===== config.mk =====
export PLATFORM = asap7
export DESIGN_NAME = hazard_fwd_ctrl
export DESIGN_NICKNAME = d
export VERILOG_FILES = /design/src/rtl/hazard_pkg.sv /design/src/rtl/hazard_fwd_ctrl_fwd_sel.sv /design/src/rtl/hazard_fwd_ctrl.sv
export SDC_FILE = /design/constraint.sdc
export NUM_CORES = 1
export LEC_CHECK = 0
export ABC_AREA = 1
export CORE_MARGIN = 2
export CORE_UTILIZATION = 62
export CORNER = BC
export DETAILED_ROUTE_END_ITERATION = 8
export DONT_BUFFER_PORTS = 1
export PLACE_DENSITY = 0.91
export SKIP_CTS_REPAIR_TIMING = 1
export SLEW_MARGIN = 20
export SYNTH_ARGS = -nofsm -noshare
export SYNTH_HDL_FRONTEND = slang
export SYNTH_SLANG_ARGS = --single-unit

===== constraint.sdc =====
# times in ps, capacitances in fF
create_clock -name CLK -period 390 [get_ports CLK]
set_input_delay 78 -clock CLK [delete_from_list [all_inputs] [get_ports CLK]]
set_output_delay 78 -clock CLK [all_outputs]
set_load 5 [all_outputs]

===== src/rtl/hazard_pkg.sv =====
// Shared types for the hazard/forwarding controller: mux-select encodings,
// observability state codes and the per-stage register tags.
package hazard_pkg;

  localparam int unsigned TAG_AW = 5;

  typedef enum logic [1:0] {
    FWD_REG   = 2'b00,
    FWD_EXMEM = 2'b10,
    FWD_MEMWB = 2'b01
  } fwd_e;

  typedef enum logic [1:0] {
    HZ_RUN      = 2'b00,
    HZ_LU_STALL = 2'b01,
    HZ_FLUSH    = 2'b10
  } hz_state_e;

  typedef struct packed {
    logic              valid;
    logic [TAG_AW-1:0] rs1;
    logic [TAG_AW-1:0] rs2;
    logic              uses_rs2;
    logic [TAG_AW-1:0] rd;
    logic              regwrite;
    logic              memread;
    logic              alusrc;
  } stage_tag_t;

  // Past EX only the destination matters for forwarding; a bubble has regwrite=0.
  typedef struct packed {
    logic [TAG_AW-1:0] rd;
    logic              regwrite;
  } fwd_tag_t;

endpackage


===== src/rtl/hazard_fwd_ctrl_fwd_sel.sv =====
// Forwarding select for one EX operand: EX/MEM beats MEM/WB, x0 never forwards.
module fwd_sel
  import hazard_pkg::*;
#(
  parameter int unsigned AW = TAG_AW
) (
  input  logic [AW-1:0] src_idx,
  input  logic          src_used,
  input  logic [AW-1:0] mem_rd,
  input  logic          mem_regwrite,
  input  logic [AW-1:0] wb_rd,
  input  logic          wb_regwrite,
  output fwd_e          sel
);

  always_comb begin
    sel = FWD_REG;
    if (src_used && mem_regwrite && (mem_rd != '0) && (mem_rd == src_idx)) begin
      sel = FWD_EXMEM;
    end else if (src_used && wb_regwrite && (wb_rd != '0) && (wb_rd == src_idx)) begin
      sel = FWD_MEMWB;
    end
  end

endmodule


===== src/rtl/hazard_fwd_ctrl.sv =====
// Load-use stall, branch flush and EX operand forwarding control.
// Optional HAZARD_PERF_EN adds saturating STALL_CNT/FLUSH_CNT outputs.
module hazard_fwd_ctrl
  import hazard_pkg::*;
#(
  parameter int unsigned REG_AW = TAG_AW,
  parameter int unsigned PERF_W = 16
) (
  input  logic              CLK,
  input  logic              RST_N,
  input  logic              ID_VALID,
  input  logic [REG_AW-1:0] ID_RS1,
  input  logic [REG_AW-1:0] ID_RS2,
  input  logic              ID_USES_RS2,
  input  logic [REG_AW-1:0] ID_RD,
  input  logic              ID_REGWRITE,
  input  logic              ID_MEMREAD,
  input  logic              ID_ALUSRC,
  input  logic              BRANCH_TAKEN,
  output logic [1:0]        FORWARD_A,
  output logic [1:0]        FORWARD_B,
  output logic              ALUSRC_EX,
  output logic              PC_WRITE,
  output logic              IFID_WRITE,
  output logic              IFID_FLUSH,
  output logic              IDEX_BUBBLE,
  output logic [1:0]        HZ_STATE
`ifdef HAZARD_PERF_EN
  ,
  output logic [PERF_W-1:0] STALL_CNT,
  output logic [PERF_W-1:0] FLUSH_CNT
`endif
);

  stage_tag_t id_tag, ex_d, ex_q;
  fwd_tag_t   mem_d, mem_q, wb_d, wb_q;
  hz_state_e  state_d, state_q;
  fwd_e       fwd_a, fwd_b;
  logic       branch, lu, stall, bubble;

  always_comb begin
    id_tag = '{valid: ID_VALID, rs1: ID_RS1, rs2: ID_RS2, uses_rs2: ID_USES_RS2,
               rd: ID_RD, regwrite: ID_REGWRITE, memread: ID_MEMREAD, alusrc: ID_ALUSRC};
    // Branch is masked during reset so the flush/bubble outputs hold their reset values.
    branch = BRANCH_TAKEN & RST_N;
    lu     = ID_VALID & ex_q.valid & ex_q.memread & (ex_q.rd != '0) &
             ((ex_q.rd == ID_RS1) | (ID_USES_RS2 & (ex_q.rd == ID_RS2)));
    stall  = lu & ~branch;
    bubble = branch | lu;
    ex_d   = (bubble || !ID_VALID) ? '0 : id_tag;
    mem_d  = '{rd: ex_q.rd, regwrite: ex_q.regwrite};
    wb_d   = mem_q;
    state_d = HZ_RUN;
    if (branch)  state_d = HZ_FLUSH;
    else if (lu) state_d = HZ_LU_STALL;
  end

  always_ff @(posedge CLK or negedge RST_N) begin
    if (!RST_N) begin
      ex_q    <= '0;
      mem_q   <= '0;
      wb_q    <= '0;
      state_q <= HZ_RUN;
    end else begin
      ex_q    <= ex_d;
      mem_q   <= mem_d;
      wb_q    <= wb_d;
      state_q <= state_d;
    end
  end

  fwd_sel #(.AW(TAG_AW)) u_fwd_a (
    .src_idx      (ex_q.rs1),
    .src_used     (1'b1),
    .mem_rd       (mem_q.rd),
    .mem_regwrite (mem_q.regwrite),
    .wb_rd        (wb_q.rd),
    .wb_regwrite  (wb_q.regwrite),
    .sel          (fwd_a)
  );

  fwd_sel #(.AW(TAG_AW)) u_fwd_b (
    .src_idx      (ex_q.rs2),
    .src_used     (ex_q.uses_rs2),
    .mem_rd       (mem_q.rd),
    .mem_regwrite (mem_q.regwrite),
    .wb_rd        (wb_q.rd),
    .wb_regwrite  (wb_q.regwrite),
    .sel          (fwd_b)
  );

  assign FORWARD_A   = fwd_a;
  assign FORWARD_B   = fwd_b;
  assign ALUSRC_EX   = ex_q.alusrc;
  assign PC_WRITE    = ~stall;
  assign IFID_WRITE  = ~stall;
  assign IFID_FLUSH  = branch;
  assign IDEX_BUBBLE = bubble;
  assign HZ_STATE    = state_q;

`ifdef HAZARD_PERF_EN
  logic [PERF_W-1:0] stall_cnt_d, stall_cnt_q, flush_cnt_d, flush_cnt_q;

  always_comb begin
    stall_cnt_d = stall_cnt_q;
    flush_cnt_d = flush_cnt_q;
    if (stall && (stall_cnt_q != '1))  stall_cnt_d = stall_cnt_q + 1'b1;
    if (branch && (flush_cnt_q != '1)) flush_cnt_d = flush_cnt_q + 1'b1;
  end

  always_ff @(posedge CLK or negedge RST_N) begin
    if (!RST_N) begin
      stall_cnt_q <= '0;
      flush_cnt_q <= '0;
    end else begin
      stall_cnt_q <= stall_cnt_d;
      flush_cnt_q <= flush_cnt_d;
    end
  end

  assign STALL_CNT = stall_cnt_q;
  assign FLUSH_CNT = flush_cnt_q;
`else
  // Performance counters compiled out.
`endif

endmodule


===== asap7_excerpts/config.mk =====
# Excerpt of asap7/config.mk
# A value set with ?= is a default, which the design's own settings replace.
export DONT_USE_CELLS          = *x1p*_ASAP7* *xp*_ASAP7*
export DONT_USE_CELLS          += SDF* ICG*
export MIN_ROUTING_LAYER       ?= M2
export MIN_CLK_ROUTING_LAYER   ?= M4
export MAX_ROUTING_LAYER       ?= M7

===== asap7_excerpts/tech.lef =====
# Excerpt of asap7/lef/asap7_tech_1x_201209.lef
LAYER M1
  TYPE ROUTING ;
  DIRECTION VERTICAL ;
  PITCH 0.036 ;
  WIDTH 0.018 ;
END M1
LAYER M2
  TYPE ROUTING ;
  DIRECTION HORIZONTAL ;
  WIDTH 0.018 ;
  PITCH 0.045 0.036 ;
END M2
LAYER M3
  TYPE ROUTING ;
  DIRECTION VERTICAL ;
  PITCH 0.036 ;
  WIDTH 0.018 ;
END M3
LAYER M4
  TYPE ROUTING ;
  DIRECTION HORIZONTAL ;
  PITCH 0.048 ;
  WIDTH 0.024 ;
END M4
LAYER M5
  TYPE ROUTING ;
  DIRECTION VERTICAL ;
  PITCH 0.048 ;
  WIDTH 0.024 ;
END M5
LAYER M6
  TYPE ROUTING ;
  DIRECTION HORIZONTAL ;
  PITCH 0.064 ;
  WIDTH 0.032 ;
END M6
LAYER M7
  TYPE ROUTING ;
  DIRECTION VERTICAL ;
  PITCH 0.064 ;
  WIDTH 0.032 ;
  TYPE ROUTING ;
  DIRECTION VERTICAL ;
END M7
# Excerpt of asap7/lef/asap7sc7p5t_28_R_1x_220121a.lef
SITE asap7sc7p5t
  CLASS CORE ;
  SIZE 0.054 BY 0.270 ;
END asap7sc7p5t

===== asap7_excerpts/setRC.tcl =====
# Excerpt of asap7/setRC.tcl
# kohm/um and fF/um, for estimates until the routed wires are extracted.
set_layer_rc -layer M2 -resistance 4.62311E-02 -capacitance 1.84542E-01
set_layer_rc -layer M3 -resistance 3.63251E-02 -capacitance 1.53955E-01
set_layer_rc -layer M4 -resistance 2.03083E-02 -capacitance 1.89434E-01
set_layer_rc -layer M5 -resistance 1.93005E-02 -capacitance 1.71593E-01
set_layer_rc -layer M6 -resistance 1.18619E-02 -capacitance 1.76146E-01
set_layer_rc -layer M7 -resistance 1.25311E-02 -capacitance 1.47030E-01
set_wire_rc -signal -resistance 3.23151E-02 -capacitance 1.73323E-01
set_wire_rc -clock -resistance 5.13971E-02 -capacitance 1.44549E-01

===== asap7_excerpts/cells.lib =====
/* Excerpt of the cell library that the flow read, with its values unchanged. It holds, for a
   selection of cell families, the type with the most total area after synthesis of run 1. Some
   cells of the worst setup path after synthesis of run 1 are included. Some of that path's arcs
   have their delay table, with only the index points near the path's slews and loads. Of an arc's
   conditions, only those that set its delay on the path are kept. The other tables are samples, cut
   to their first index points. All files have the units and conditions of the first. Everything
   else is left out. */
/* asap7/lib/NLDM/asap7sc7p5t_INVBUF_RVT_FF_nldm_220122.lib.gz */
library (asap7sc7p5t_INVBUF_RVT_FF_nldm_211120) {
  delay_model : table_lookup;
  capacitive_load_unit (1,ff);
  leakage_power_unit : "1pW";
  time_unit : "1ps";
  voltage_unit : "1V";
  nom_temperature : 0;
  nom_voltage : 0.77;
  operating_conditions (PVT_0P77V_0C) {
    process : 1;
    temperature : 0;
    voltage : 0.77;
  }
  lu_table_template (delay_template_7x7_x1) {
    variable_1 : input_net_transition;
    variable_2 : total_output_net_capacitance;
  }
  cell (BUFx2_ASAP7_75t_R) {
    area : 0.0729;
    pin (Y) {
      direction : output;
      function : "A";
      timing () {
        related_pin : "A";
        timing_sense : positive_unate;
        timing_type : combinational;
        cell_rise (delay_template_7x7_x1) {
          index_1 ("20, 40");
          index_2 ("2.88, 5.76");
          values ( \
            "19.4002, 23.4934", \
            "23.184, 27.2907" \
          );
        }
      }
    }
    pin (A) {
      direction : input;
      capacitance : 0.577042;
    }
  }
  cell (INVx1_ASAP7_75t_R) {
    area : 0.04374;
    pin (Y) {
      direction : output;
      function : "!A";
      timing () {
        related_pin : "A";
        timing_sense : negative_unate;
        timing_type : combinational;
        cell_rise (delay_template_7x7_x1) {
          index_1 ("10, 20");
          index_2 ("2.88, 5.76");
          values ( \
            "12.5882, 20.1878", \
            "16.0743, 23.6779" \
          );
        }
      }
    }
    pin (A) {
      direction : input;
      capacitance : 0.683716;
    }
  }
}
/* asap7/lib/NLDM/asap7sc7p5t_OA_RVT_FF_nldm_211120.lib.gz */
library (asap7sc7p5t_OA_RVT_FF_nldm_211120) {
  lu_table_template (delay_template_7x7_x1) {
    variable_1 : input_net_transition;
    variable_2 : total_output_net_capacitance;
  }
  cell (OAI21x1_ASAP7_75t_R) {
    area : 0.11664;
    pin (Y) {
      direction : output;
      function : "(!A1 * !A2) + (!B)";
      timing () {
        related_pin : "A1";
        timing_sense : negative_unate;
        timing_type : combinational;
        cell_rise (delay_template_7x7_x1) {
          index_1 ("5, 10, 20");
          index_2 ("1.44, 2.88, 5.76, 11.52");
          values ( \
            "9.54004, 13.247, 20.5936, 35.1885", \
            "11.0154, 14.7337, 22.0504, 36.7651", \
            "13.9745, 17.9575, 25.3339, 39.8842" \
          );
        }
      }
    }
    pin (A1) {
      direction : input;
      capacitance : 1.23921;
    }
    pin (A2) {
      direction : input;
      capacitance : 1.07892;
    }
    pin (B) {
      direction : input;
      capacitance : 1.37889;
    }
  }
}
/* asap7/lib/NLDM/asap7sc7p5t_SIMPLE_RVT_FF_nldm_211120.lib.gz */
library (asap7sc7p5t_SIMPLE_RVT_FF_nldm_250407) {
  lu_table_template (delay_template_7x7) {
    variable_1 : input_net_transition;
    variable_2 : total_output_net_capacitance;
  }
  power_lut_template (power_template_7x7) {
    variable_1 : input_transition_time;
    variable_2 : total_output_net_capacitance;
  }
  cell (NAND2x1_ASAP7_75t_R) {
    area : 0.08748;
    pin (Y) {
      direction : output;
      function : "(!A) + (!B)";
      timing () {
        related_pin : "A";
        timing_sense : negative_unate;
        timing_type : combinational;
        cell_rise (delay_template_7x7) {
          index_1 ("5, 10");
          index_2 ("0.72, 1.44");
          values ( \
            "7.75494, 9.7572", \
            "9.39398, 11.4082" \
          );
        }
      }
    }
    pin (A) {
      direction : input;
      capacitance : 1.07898;
    }
    pin (B) {
      direction : input;
      capacitance : 1.08055;
    }
  }
  cell (NOR2x1_ASAP7_75t_R) {
    area : 0.08748;
    pin (Y) {
      direction : output;
      function : "(!A * !B)";
      timing () {
        related_pin : "B";
        timing_sense : negative_unate;
        timing_type : combinational;
        cell_fall (delay_template_7x7) {
          index_1 ("10, 20, 40");
          index_2 ("0.72, 1.44");
          values ( \
            "7.09374, 9.07232", \
            "8.81029, 11.4265", \
            "11.1162, 14.5169" \
          );
        }
      }
    }
    pin (A) {
      direction : input;
      capacitance : 1.08944;
    }
    pin (B) {
      direction : input;
      capacitance : 1.10419;
    }
  }
  cell (NOR2x2_ASAP7_75t_R) {
    area : 0.1458;
    cell_leakage_power : 91.7483;
    leakage_power () {
      value : 91.7483;
    }
    pin (Y) {
      direction : output;
      function : "(!A * !B)";
      internal_power () {
        related_pin : "B";
        rise_power (power_template_7x7) {
          index_1 ("5, 10, 20");
          index_2 ("1.44, 2.88");
          values ( \
            "1.17646, 1.20256", \
            "1.14723, 1.17222", \
            "1.1433, 1.15147" \
          );
        }
      }
    }
    pin (A) {
      direction : input;
      capacitance : 2.10831;
    }
    pin (B) {
      direction : input;
      capacitance : 2.22658;
    }
  }
  cell (NOR3x1_ASAP7_75t_R) {
    area : 0.16038;
    pin (Y) {
      direction : output;
      function : "(!A * !B * !C)";
      timing () {
        related_pin : "B";
        timing_sense : negative_unate;
        timing_type : combinational;
        cell_fall (delay_template_7x7) {
          index_1 ("10, 20, 40");
          index_2 ("0.72, 1.44, 2.88");
          values ( \
            "9.85096, 11.6699, 15.1826", \
            "12.4117, 14.5672, 18.2707", \
            "15.9457, 18.6904, 23.5015" \
          );
        }
      }
    }
    pin (A) {
      direction : input;
      capacitance : 1.43523;
    }
    pin (B) {
      direction : input;
      capacitance : 1.39649;
    }
    pin (C) {
      direction : input;
      capacitance : 1.3572;
    }
  }
  cell (XOR2x2_ASAP7_75t_R) {
    area : 0.16038;
    cell_leakage_power : 157.72;
    leakage_power () {
      value : 157.72;
    }
    pin (Y) {
      direction : output;
      function : "(A * !B) + (!A * B)";
      timing () {
        related_pin : "B";
        timing_sense : negative_unate;
        timing_type : combinational;
        when : "A";
        cell_fall (delay_template_7x7) {
          index_1 ("5, 10");
          index_2 ("1.44, 2.88, 5.76");
          values ( \
            "19.3111, 21.4655, 25.1943", \
            "20.2357, 22.3915, 26.12" \
          );
        }
      }
    }
    pin (A) {
      direction : input;
      capacitance : 0.995826;
    }
    pin (B) {
      direction : input;
      capacitance : 1.08174;
    }
  }
}
/* asap7/lib/NLDM/asap7sc7p5t_SEQ_RVT_FF_nldm_220123.lib */
library (asap7sc7p5t_SEQ_RVT_FF_nldm_220123) {
  power_lut_template (passive_power_template_7x1) {
    variable_1 : input_transition_time;
  }
  cell (DFFASRHQNx1_ASAP7_75t_R) {
    area : 0.37908;
    leakage_power () {
      value : 190.671;
    }
    pin (QN) {
      direction : output;
      function : "IQN";
    }
    pin (CLK) {
      direction : input;
      capacitance : 0.503152;
      internal_power () {
        when : "(!D * !RESETN * !SETN * !QN)";
        rise_power (passive_power_template_7x1) {
          index_1 ("5, 10, 20");
          values ( \
            "0.3345, 0.32966, 0.324972" \
          );
        }
      }
    }
    pin (D) {
      direction : input;
      capacitance : 0.623429;
    }
    pin (RESETN) {
      direction : input;
      capacitance : 0.802909;
    }
    pin (SETN) {
      direction : input;
      capacitance : 1.16446;
    }
    ff (IQN,IQNN) {
      clear : "!SETN";
      clocked_on : "CLK";
      next_state : "!D";
      preset : "!RESETN";
    }
  }
}

# --- Yosys cells after proc, flatten, opt, wreduce, memory -nomap -nowiden ---
# Index checks and enable logic that the tools add are counted.
op_classes:
  addsub: 0
  muxes: 7
  reduce_logical: 15
  n_eq_ne: 6
  div: 0
  n_mul: 0
  n_shift: 0
  order_cmp: 0
  bitwise: 11
ops:
  columns: ["cell", "n"]
  rows:
  - ["5-bit == test", 6]
  - ["20-bit 2-to-1 mux", 1]
  - ["5-bit nonzero test", 3]
  - ["1-bit logical AND", 10]
  - ["1-bit bitwise AND", 7]
  - ["2-bit 2-to-1 mux", 3]
  - ["1-bit 2-to-1 mux", 3]
  - ["1-bit inverter", 2]
  - ["1-bit bitwise OR", 2]
  - ["1-bit zero test", 1]
  - ["1-bit logical OR", 1]
totals:
  latchBits: 0
  out_inout_bits: 11
  wordCells: 52
  n_memories: 0
  input_bits: 23
  ram_bits: 0
  romBits: 0
  ff_bits: 34

# --- Longest topological paths before layout ---
# Gate-level depths: netlist of run 1.
logic_depth:
  ltp_word: 7
  mapped_depth: 7
  depth_no_buf: 6

# --- By module ---
# A second synthesis of run 1 with hierarchy kept.
unflattened:
  cells_unflattened: 197
  area_unflattened_um2: 28.066
modules_own_cells:
  columns: ["module", "area_each_um2", "n_inst", "seq_area_each_um2", "cells_per_inst"]
  rows:
  - ["hazard_fwd_ctrl", 20.572, 1, 12.889, 137]
  - ["fwd_sel", 3.747, 2, 0.000, 30]

# --- Least setup slack after synthesis of run 1 ---
# Ideal clock, no wire load.
synth_path:
  path_type: "in2out"
  start: "in ID_RS1[0]"
  end: "out PC_WRITE"
  arrival_ps: 200.2
  path_slack_ps: 111.8
  path_buffers: 1
  stages: 7
  required_ps: 312.0
  cell_sequence: "XOR2x2 -> NAND2x1 -> NOR3x1 -> OAI21x1 -> NOR2x1 -> INVx1 -> BUFx2"
synth_via:
  elab_chain_cells: 5
synth_rtl:
  columns: ["item", "line_no", "source"]
  rows:
  - ["start: declaration", "hazard_fwd_ctrl.sv:12", "input logic [REG_AW-1:0] ID_RS1,"]
  - ["5-bit == test", "hazard_fwd_ctrl.sv:47", "((ex_q.rd == ID_RS1) | (ID_USES_RS2 & (ex_q.rd == ID_RS2)));"]
  - ["1-bit bitwise OR", "hazard_fwd_ctrl.sv:47", null]
  - ["1-bit bitwise AND", "hazard_fwd_ctrl.sv:46", "lu = ID_VALID & ex_q.valid & ex_q.memread & (ex_q.rd != '0) &"]
  - ["1-bit bitwise AND", "hazard_fwd_ctrl.sv:48", "stall = lu & ~branch;"]
  - ["1-bit inverter", null, null]
  - ["end: declaration", "hazard_fwd_ctrl.sv:23", "output logic PC_WRITE,"]
# No other way between the ends.

# --- Worst setup path after layout of run 1 ---
layout_path:
  start: "reg ex_q[7] (netlist bit)"
  end: "out PC_WRITE"
layout_via:
  elab_chain_cells: 6
  elab_cells_between_ends: 9
  classes_between: "2 x eq/ne; 6 x bitwise; 1 x reduce/logical"
layout_rtl:
  columns: ["item", "line_no", "source"]
  rows:
  - ["start: declaration", "hazard_fwd_ctrl.sv:35", "stage_tag_t id_tag, ex_d, ex_q;"]
  - ["start signal: assignment", "hazard_fwd_ctrl.sv:60", "ex_q <= '0;"]
  - ["start signal: assignment", "hazard_fwd_ctrl.sv:65", "ex_q <= ex_d;"]
  - ["5-bit == test", "hazard_fwd_ctrl.sv:47", null]
  - ["1-bit bitwise AND", "hazard_fwd_ctrl.sv:47", null]
  - ["1-bit bitwise OR", "hazard_fwd_ctrl.sv:47", null]
  - ["1-bit bitwise AND (*)", "hazard_fwd_ctrl.sv:46", null]
  - ["1-bit bitwise AND (*)", "hazard_fwd_ctrl.sv:48", null]
  - ["1-bit inverter (*)", null, null]
# Mark *: on every way between the ends. The rest lies on a longest branch, timed or not.

# --- Cells and area after synthesis of run 1, for the excerpt's cell types ---
synth_cell_usage:
  columns: ["lib_cell", "n", "area_um2"]
  rows:
  - ["DFFASRHQNx1", 34, 12.889]
  - ["NOR2x2", 19, 2.770]
  - ["XOR2x2", 16, 2.566]
  - ["INVx1", 38, 1.662]
  - ["NAND2x1", 7, 0.612]
  - ["NOR3x1", 3, 0.481]
  - ["NOR2x1", 2, 0.175]
  - ["OAI21x1", 1, 0.117]
  - ["BUFx2", 1, 0.073]
  - ["other types (14)", 35, 4.753]
  - ["all cells", 156, 26.098]

# --- Cell delays on the worst setup path before layout of run 1 ---
# Ideal clock, no wire load.
synth_path_start:
  path_type: "in2out"
  port_arrival_ps: 78.0
synth_path_arcs:
  columns: ["lib_cell", "arc", "edges", "input_transition_ps", "load_fF", "cell_delay_ps", "out_arrival_ps"]
  rows:
  - ["XOR2x2", "B->Y", "rise->fall", 0.0, 1.05, 17.8, 95.8]
  - ["NAND2x1", "A->Y", "fall->rise", 7.9, 1.35, 10.5, 106.3]
  - ["NOR3x1", "B->Y", "rise->fall", 13.4, 1.22, 12.1, 118.4]
  - ["OAI21x1", "A1->Y", "fall->rise", 14.9, 5.06, 21.9, 140.2]
  - ["NOR2x1", "B->Y", "rise->fall", 35.4, 1.30, 13.2, 153.4]
  - ["INVx1", "A->Y", "fall->rise", 15.0, 5.58, 21.4, 174.9]
  - ["BUFx2", "A->Y", "rise->rise", 35.4, 5.00, 25.3, 200.2]
synth_capture:
  arrival_ps: 200.2
  required_ps: 312.0
  path_slack_ps: 111.8

==> results of run 1 <==
sequential cells by signal (all words and copies together) (netlist names):
signal,cells
mem_q,6
ex_q,19
wb_q,6
ALUSRC_EX,1
HZ_STATE,2
placed cells by master, fill, tap and decap left out:
master,count
NAND3x2,1
DFFASRHQNx1,34
XNOR2x2,13
OAI21x1,1
AND3x1,2
OR4x1,1
OR3x1,2
AND4x1,5
NOR2x2,19
INVx2,1
XOR2x2,16
NOR3x1,3
NAND2x1,7
AND2x2,2
TIEHIx1,34
BUFx12,2
NOR2x1,2
AO21x1,1
BUFx2,5
AOI21x1,2
INVx1,38
INVx3,1
XOR2x1,1
OR5x1,1
where the power goes:
| group | switching, W | internal (W) |
|---|---|---|
| sequential | 0.00000685 | 0.0000944 |
| combinational | 0.0000228 | 0.0000256 |
| clock | 0.0000456 | 0.0000532 |
worst min-delay path by stage:
stage	startpoint	end	slack, ps	depth (start not counted)
final	RST_N	ex_q[4]$_DFF_PN0_	19	0
after floorplan	ex_q[2]$_DFF_PN0_	mem_q[0]$_DFF_PN0_	31	1
after global placement	ex_q[2]$_DFF_PN0_	mem_q[0]$_DFF_PN0_	31	1
after CTS	RST_N	ex_q[4]$_DFF_PN0_	18	0
after global routing	RST_N	HZ_STATE[0]$_DFF_PN0_	17	0
after detailed placement	ex_q[2]$_DFF_PN0_	mem_q[0]$_DFF_PN0_	32	1
per-stage QoR:
stage | util [%] | instances | setup slack [ps] | hold slack, ps | total power (W)
finish | 73.1 | 240 | 90.0 | 18.6 | 0.000248
global route | 73.1 | 240 | 82.1 | 16.6 | 0.000255
CTS | 73.1 | 240 | 89.5 | 18.4 | 0.000248
detailed placement | 70.9 | 232 | 119 | 31.5 | 0.000153
global placement | 70.9 | 232 | 119 | 31.2 | 0.000151
floorplan | - | 189 | 112 | 30.8 | 0.000151
layer usage:
metal | part of all wire, % | vias to the layer above
M1 | - | 489
M2 | 28 | 682
M3 | 53 | 64
M4 | 12 | 25
M5 | 6.5 | 0
M6 | 0 | 0
M7 | 0 | -
synthesized netlist by cell type (all sizes together):
library cell and count:
TIEHI 1, OAI21 1, BUF 3, XOR2 17
AO21 1, NOR3 3, NAND2 7, NAND3 1
AND3 2, DFFASRHQN 34, AND4 5, OR3 2
OR4 1, AND2 2, XNOR2 13, AOI21 2
NOR2 21, OR5 1, INV 39
cells by family (layout without fill, tap and decap cells):
group	after synthesis	after routing	synth area share, %
DFF	34	34	49.4
buffers and inverters	42	47	8.88
xor gates and xnor gates	30	30	18.5
AOI/OAI and AO/OA	4	4	1.68
other	1	34	0.168
and+or+nand+nor	45	45	21.4
cell type report:
cell class	count	share of cell area (%)
well taps	46	4.60
clock buffers	7	2.85
clock inverters	1	0.250
tie cells	34	5.09
multi-input cells	79	37.2
inverters	39	5.89
flip-flops and latches	34	44.2
==> parameters.txt, run 1 <==
Parameter                              Value

STA
  Unrepaired setup endpoints after global routing    no
  Final setup violation count    0
  Number of hold-slack violations in the final timing report    0
  Worst-Margin Slew    162 ps
  Post-route clock period utilization    76.9%
  Number of max-slew violations in the final report    0
  Final setup skew    3.45 ps
  Max transition margin    between 40 and 50%
  Fin crit period    about 300 ps
  Maximum clock frequency    ~3300 MHz
  Setup TNS after final layout    0 ps

Global routing
  Total global-route track usage    4.41%
  Global routing usage on M4    around 3.2%
  Vias in the first global route    roughly 1300
  M3 GRT Util    approximately a tenth
  Global-route wire length before repair    602 µm
  Busiest grt layer    M3
  Largest net degree at the start of global routing    36
  Total overflow reported by the global router    0
  M2 global-route usage    6.80%

Finish
  Post-Layout Inst Area    around 29 µm²
  Footprint of the flip-flops and latches    approximately 13 µm²
  Fill cell count    about 200
  Post-layout nets    216
  Area used by multi-input combinational logic    10.8 µm²
  Diode insertion count for antenna repair    0
  Share of layout cells above drive strength 1    30.9%
  Layout overhead on the synthesized area    11.8%

Detailed routing
  Average wire per standard cell    around 1.5 µm
  Sum of routed wire segments on M2    about 100 µm
  Detailed Route Iter0 Violations    32
  Aggregate routed wire length    367 µm
  Via-to-Cell Ratio    around 5.3
  Number of nets with antenna violations after detailed routing    0
  Detailed-route DRC error count    0
  Number of detailed-route iterations in the first pass    2
  Total M4 wirelength after detailed routing    about 43 µm
  Number of vias in the routed layout    ~1300
  Routed wl M3    approximately 200 µm

Critical path
  Internal reg-to-reg setup slack    157 ps
  Worst reg-to-reg path cell count    6
  Kind of critical path    register to output port
  Critical Path Sink    PC_WRITE
  Max stage delay cell, worst path    DFFASRHQNx1
  Nature of the critical path endpoint    output port
  Family of cells with the greatest summed delay on the critical path    flip-flops
  CP max stage delay    between 50 and 60 ps
  Critical register-to-register path startpoint    ex_q[7]$_DFF_PN0_
  Cell-by-cell listing of the critical path    XOR2x1 > NAND2x1 > NOR3x1 > OAI21x1 > NOR2x1 > INVx1
  Startpoint kind of the worst setup timing path    register
  Setup crit start    ex_q[7]$_DFF_PN0_
  Bufs and invs on worst path    1
  Worst EP required    a little over 300 ps
  Crit Reg-Reg Endpoint    ex_q[18]$_DFF_PN0_
  Cell depth of the worst setup path    6
  WP data arrival    ~220 ps
  Maximum fanout count along the critical path    4

Synth
  Synth warnings    1
  Portion of the post-synthesis area used by sequential elements    around half
  Syn Std Cell Area    between 20 and 30 µm²
  Gate Count Post-Synth    roughly 160
  Top post-synthesis cells by area    DFFASRHQNx1 (49%), NOR2x2 (11%), XOR2x2 (9.8%)
  Post-synthesis area per instance    roughly 0.17 µm²
  Unique masters post-synth    23
  Dominant cell type by area after synthesis    DFFASRHQNx1
  FF+latch count, synth    34
  Fraction of synthesized cell area taken by the top area cell type    49.4%

CTS
  Number of sinks on the clock net    34
  H-tree level count    2
  Cts bufs inserted    5
  CTS tree    built
  Worst skew pair latency    roughly 38 ps
  Longest Clk Path Bufs    2
  Root cell of the clock tree    BUFx2
  Register clock-pin slew on the reported worst setup and hold paths    24 ps

Floorplan
  Initial core utilization    between 60% and 70%
  Die area    about 110 µm²
  I/O pins    34
  Area inside the core boundary    39.9 µm²
  Standard-cell rows    23
  Die Y-Extent    approximately 10 µm
  Overall die width    10.5 µm

Pwr
  Maximum ir drop on the vdd rail    just under 3000 µV
  Leakage power    between 10 and 15 nW
  Areal power density over the cells    about 8500 nW/µm²

Min path
  Min-Delay Path Class    input port to async pin

Placement
  Dpl cell area    approximately 28 µm²
  Number of buffer cells added on primary ports    0
  Placer Congestion    0.510
  Final HPWL DP    approximately 320 µm

Job
  Number of maximum-capacitance violations    0

Outcome
  Status    finished clean
No activity file was read; power rests on OpenSTA's default activity.
==> run 2, diff against run 1 <==
--- a/config.mk
+++ b/config.mk
@@ -7,11 +7,11 @@
 export LEC_CHECK = 0
 export ABC_AREA = 1
 export CORE_MARGIN = 2
-export CORE_UTILIZATION = 62
+export CORE_UTILIZATION = 56
 export CORNER = BC
 export DETAILED_ROUTE_END_ITERATION = 8
 export DONT_BUFFER_PORTS = 1
-export PLACE_DENSITY = 0.91
+export PLACE_DENSITY = 0.88
 export SKIP_CTS_REPAIR_TIMING = 1
 export SLEW_MARGIN = 20
 export SYNTH_ARGS = -nofsm -noshare
==> constraint.sdc (replaced) <==
# times in ps, capacitances in fF
create_clock -name CLK -period 260 [get_ports CLK]
set_input_delay 52 -clock CLK [delete_from_list [all_inputs] [get_ports CLK]]
set_output_delay 52 -clock CLK [all_outputs]
set_load 5 [all_outputs]
==> run 2 against run 1 <==
Compared with the run above: flip-flop and latch count is the same; sequential share of layout area shrank 0.95 points; worst hold slack lost 5.6 ps; first-iteration DRC count shrank 69%; total power grew 48%; highest routed layer unchanged; die area grew 6.6%; sequential power grew 50%; utilization shrank 4.9 points; count of clock-buffer cells in the layout is the same; critical path type unchanged; non-clock buffer count grew 6; via count grew 3.4%; clock power grew 42%; largest power group unchanged.
==> parameters.txt, run 2 (synthesis results as in run 1) <==
Parameter                              Value

Detailed routing
  Number of nets with antenna violations after detailed routing    0
  Via-to-Cell Ratio    5.25
  Detailed-route DRC error count    0
  Number of detailed-route iterations in the first pass    3
  Average wire per standard cell    between 1.5 and 2 µm
  Detailed Route Iter0 Violations    10
  Aggregate routed wire length    around 400 µm
  Number of vias in the routed layout    approximately 1300

Finish
  Share of layout cells above drive strength 1    between 30% and 40%
  Layout overhead on the synthesized area    14.3%
  Flip-flop count of the largest register after layout    19
  Post-Layout Inst Area    between 20 and 30 µm²
  Post-layout nets    roughly 220
  Fill cell count    211
  Diode insertion count for antenna repair    0
  Most frequent standard cell in the layout excluding fill and tap cells    INVx1
  Largest registers    ex_q (19), mem_q (6), wb_q (6)
  Top library cells by usage in the layout, fill and taps aside    INVx1 (37), DFFASRHQNx1 (34), TIEHIx1 (34)
  Share of the core filled with cells in the final layout    between 60 and 70%
  Top reg by flops    ex_q

STA
  Post-route clock period utilization    a little over nine tenths
  Worst-Margin Slew    about 110 ps
  Worst Hold Slack    13.0 ps
  Max transition margin    roughly 66%
  Setup TNS after final layout    0 ps
  Number of max-slew violations in the final report    0
  Final setup violation count    0
  Final setup skew    about 3 ps
  Number of hold-slack violations in the final timing report    0
  Maximum clock frequency    roughly 4000 MHz
  Unrepaired setup endpoints after global routing    no
  Fin crit period    approximately 250 ps

Min path
  Worst hold path startpoint    ID_RS1[0]
  Min-Delay Path Class    input port to register

Critical path
  Startpoint kind of the worst setup timing path    register
  Setup crit start    ex_q[7]$_DFF_PN0_
  Worst EP required    between 200 and 250 ps
  Maximum fanout count along the critical path    4
  Kind of critical path    register to output port
  WP data arrival    between 150 and 200 ps
  Nature of the critical path endpoint    output port
  Critical register-to-register path startpoint    ex_q[7]$_DFF_PN0_

Placement
  Final HPWL DP    between 300 and 400 µm
  Number of buffer cells added on primary ports    0
  Placer Congestion    approximately 0.53
  Dpl cell area    ~29 µm²

Global routing
  Total global-route track usage    approximately 4.5%
  Vias in the first global route    between 1000 and 1500
  Largest net degree at the start of global routing    36
  Total overflow reported by the global router    0
  Global-route wire length before repair    roughly 630 µm

CTS
  Register clock-pin slew on the reported worst setup and hold paths    approximately 24 ps
  Root cell of the clock tree    BUFx2
  Number of sinks on the clock net    34
  Longest Clk Path Bufs    2
  H-tree level count    2
  CTS tree    built
  Worst skew pair latency    38 ps
  Cts bufs inserted    5

Outcome
  Status    finished clean

Floorplan
  Overall die width    10.8 µm
  Die area    between 100 and 150 µm²
  Initial core utilization    between 50% and 60%
  Die Y-Extent    10.8 µm
  Area inside the core boundary    approximately 44 µm²
  Standard-cell rows    24
  I/O pins    34

Pwr
  Leakage power    13.7 nW
  Areal power density over the cells    12400 nW/µm²
  Maximum ir drop on the vdd rail    2610 µV
  Total power of the final layout    0.000369 W

Job
  Number of maximum-capacitance violations    0
-- run 2: layout make-up --
class,count,area [µm²],share of cell area (%)
Sequential cell,34,12.9,43.2
Multi-Input combinational cell,79,10.9,36.7
Inverter,39,1.75,5.87
Clock inverter,1,0.0875,0.293
Tie cell,34,1.49,4.99
Tap cell,48,1.40,4.69
Clock buffer,7,0.773,2.59
Timing Repair Buffer,6,0.510,1.71
-- run 2: path summary, 6_finish.rpt --
kind                                      end  slack, ps  cells past startpoint
setup / recovery                     PC_WRITE          9                      6
hold / removal             ex_q[14]$_DFF_PN0_         13                      2
setup reg to reg           ex_q[15]$_DFF_PN0_         46                      8
hold reg to reg            mem_q[0]$_DFF_PN0_         32                      1
max in group asynchronous   wb_q[4]$_DFF_PN0_        208                      1
min in group asynchronous   ex_q[4]$_DFF_PN0_         29                      1
-- run 2: metal layers --
metal | up-vias | routed length [µm] | GRT usage [%]
M1 | 501 | - | -
M2 | 704 | 101 | 6.48
M3 | 77 | 207 | 9.45
M4 | 21 | 61 | 4.01
M5 | 0 | 25 | 2.28
M6 | 0 | 0 | 0
M7 | - | 0 | 0
-- run 2: stage by stage --
stage	setup slack (ps)	std cells
2_1_floorplan	26.1	189
3_3_place_gp	35.1	236
3_5_place_dp	32.5	236
4_1_cts	-12.8	244
5_1_grt	1.23	248
6_report	8.96	248
-- run 2: critical path, stage by stage, from the launching register on --
cell	delay [ps]
DFFASRHQNx1	57
XOR2x1	25
NAND2x1	13
NOR3x1	13
OAI21x1	17
NOR2x1	16
INVx3	17
-- run 2: report_power, final --
| part | internal, W | switching [W] |
|---|---|---|
| logic | 0.0000384 | 0.0000383 |
| registers | 0.000142 | 0.0000103 |
| clock network | 0.0000715 | 0.0000685 |
| total | 0.000251 | 0.000117 |
==> run 3, diff against run 2 <==
--- a/config.mk
+++ b/config.mk
@@ -6,12 +6,11 @@
 export NUM_CORES = 1
 export LEC_CHECK = 0
 export ABC_AREA = 1
-export CORE_MARGIN = 2
-export CORE_UTILIZATION = 56
+export CORE_UTILIZATION = 62
 export CORNER = BC
 export DETAILED_ROUTE_END_ITERATION = 8
 export DONT_BUFFER_PORTS = 1
-export PLACE_DENSITY = 0.88
+export PLACE_DENSITY = 0.91
 export SKIP_CTS_REPAIR_TIMING = 1
 export SLEW_MARGIN = 20
 export SYNTH_ARGS = -nofsm -noshare
==> constraint.sdc (replaced) <==
# times in ps, capacitances in fF
create_clock -name CLK -period 270 [get_ports CLK]
set_input_delay 54 -clock CLK [delete_from_list [all_inputs] [get_ports CLK]]
set_output_delay 54 -clock CLK [all_outputs]
set_load 5 [all_outputs]
==> run 3 against run 2 <==
Compared with the run above: total power fell by 12%; non-clock buffer count is the same; via count is 1.8% lower; sequential share of layout area is 0.60 points higher; utilization grew 5.5 points; register-to-register slack better by 17 ps; cell count shrank 0.81%; cell area is 1.4% lower; combinational power shrank 2%; worst hold slack better by 0.31 ps; first-iteration DRC count rose to 5.8 times the previous value; critical path type unchanged; largest power group unchanged.
==> parameters.txt, run 3 (synthesis results as in run 1) <==
Parameter                              Value

Outcome
  Status    finished clean

Placement
  Placer Congestion    between 0.5 and 0.6
  DP Worst Slack    39.9 ps
  Number of buffer cells added on primary ports    0
  Final HPWL DP    approximately 300 µm

Critical path
  Nature of the critical path endpoint    output port
  Worst EP required    around 220 ps
  Maximum fanout count along the critical path    4
  Kind of critical path    register to output port
  WP data arrival    roughly 210 ps
  Startpoint kind of the worst setup timing path    register

CTS
  Register clock-pin slew on the reported worst setup and hold paths    ~26 ps
  Worst skew pair latency    39 ps
  Number of sinks on the clock net    34
  CTS tree    built
  Cts bufs inserted    5
  Longest Clk Path Bufs    2
  Root cell of the clock tree    BUFx2
  H-tree level count    2

STA
  Worst-Margin Slew    about 110 ps
  Worst Hold Slack    around 13 ps
  Final setup violation count    0
  Setup TNS after final layout    0 ps
  Max transition margin    between 60% and 70%
  Maximum clock frequency    3790 MHz
  Final setup skew    about 3.9 ps
  Number of hold-slack violations in the final timing report    0
  Fin crit period    around 260 ps
  Final worst-path setup slack    just under 6 ps
  Post-route clock period utilization    slightly below 100%
  Number of max-slew violations in the final report    0

Pwr
  Relative contribution of combinational cells to total power    23.2%
  Share of power burned in the clock network    between 30% and 40%
  Areal power density over the cells    around 11000 nW/µm²
  Leakage power    13.3 nW
  Maximum ir drop on the vdd rail    around 3800 µV
  Net Sw Frac    36.4%
  Internal power    around 0.0002 W
  NetSw    about 0.00012 W
  Portion of total power attributed to sequential cells    45.1%
  Total power of the final layout    about 0.00032 W

Finish
  Top reg by flops    ex_q
  Top library cells by usage in the layout, fill and taps aside    INVx1 (37), DFFASRHQNx1 (34), TIEHIx1 (34)
  Diode insertion count for antenna repair    0
  Layout overhead on the synthesized area    12.7%
  Largest registers    ex_q (19), mem_q (6), wb_q (6)
  Flip-flop count of the largest register after layout    19
  Share of layout cells above drive strength 1    between 30% and 40%
  Post-layout nets    approximately 220
  Most frequent standard cell in the layout excluding fill and tap cells    INVx1

Global routing
  Total overflow reported by the global router    0
  Global-route wire length before repair    approximately 600 µm
  Vias in the first global route    1374
  Total global-route track usage    7.02%
  Largest net degree at the start of global routing    36

Detailed routing
  Number of detailed-route iterations in the first pass    2
  Sum of routed wire segments on M2    95 µm
  Number of vias in the routed layout    ~1300
  Average wire per standard cell    1.46 µm
  Number of nets with antenna violations after detailed routing    0
  Detailed-route DRC error count    0
  Via-to-Cell Ratio    5.20
  Total M4 wirelength after detailed routing    approximately 37 µm
  Aggregate routed wire length    ~360 µm
  Routed wl M3    about 200 µm
  Detailed Route Iter0 Violations    58

Floorplan
  Initial core utilization    between 60% and 70%
  Die area    slightly above 70 µm²
  Die Y-Extent    ~8.5 µm
  Standard-cell rows    23
  I/O pins    34
  Overall die width    between 8 and 9 µm
  Area inside the core boundary    about 40 µm²

Min path
  Min-Delay Path Class    input port to register

Job
  Number of maximum-capacitance violations    0
==> run 3: changes by cell type in the layout (fill, tap and decap cells not counted), sizes merged <==
cell,before,now
BUF,13,11
INV,40,42
==> run 3: worst max-delay path, cell delays in order, from the launching register on <==
cell         delay [ps]
DFFASRHQNx1          56
XNOR2x2              26
AND4x1               22
AND4x1               38
NOR2x1               27
==> run 3: final timing paths <==
| path | from | end | slack (ps) | cells after the start |
|---|---|---|---|---|
| setup / recovery | mem_q[1]$_DFF_PN0_ | FORWARD_B[0] | 6 | 4 |
| hold / removal | ID_MEMREAD | ex_q[1]$_DFF_PN0_ | 13 | 2 |
| setup reg to reg | ex_q[7]$_DFF_PN0_ | ex_q[15]$_DFF_PN0_ | 63 | 7 |
| hold reg to reg | ex_q[2]$_DFF_PN0_ | mem_q[0]$_DFF_PN0_ | 32 | 1 |
| max in group asynchronous | RST_N | ex_q[6]$_DFF_PN0_ | 216 | 1 |
| min in group asynchronous | RST_N | ALUSRC_EX$_DFF_PN0_ | 29 | 1 |
==> run 3: power by group through the flow <==
stage / registers [W] / clock network (W) / logic [W]
after floorplan: 0.000149 / 0 / 0.0000690
after global placement: 0.000150 / 0 / 0.0000682
after detailed placement: 0.000150 / 0 / 0.0000698
after CTS: 0.000146 / 0.000103 / 0.0000699
after global routing: 0.000147 / 0.000110 / 0.0000783
final: 0.000146 / 0.000102 / 0.0000752
==> run 3: layer usage <==
metal | track usage, % | share of wire (%) | vias to the layer above
M3 | 16.0 | 56 | 71
M4 | 3.93 | 10 | 31
M6 | 0 | 0 | 0
M2 | 11.0 | 26 | 677
M7 | 0 | 0 | -
M5 | 3.38 | 6.7 | 0
M1 | - | - | 500
==> run 3: layout make-up <==
type	instances	area (µm²)
sequential	34	12.9
multi-input combinational	79	10.8
fill	180	10.5
inverter	39	1.74
tie	34	1.49
tap	46	1.34
timing repair buffer	6	0.510
clock buffer	5	0.365
clock inverter	3	0.248
==> run 3: per-stage QoR <==
stage                     utilization (%)  area, µm²  cells
final                                73.7       29.4    246
after global routing                 73.7       29.4    246
after global placement               71.3       28.5    234
after detailed placement             71.3       28.5    234
after floorplan                         -       27.5    189
after CTS                            72.9       29.1    242
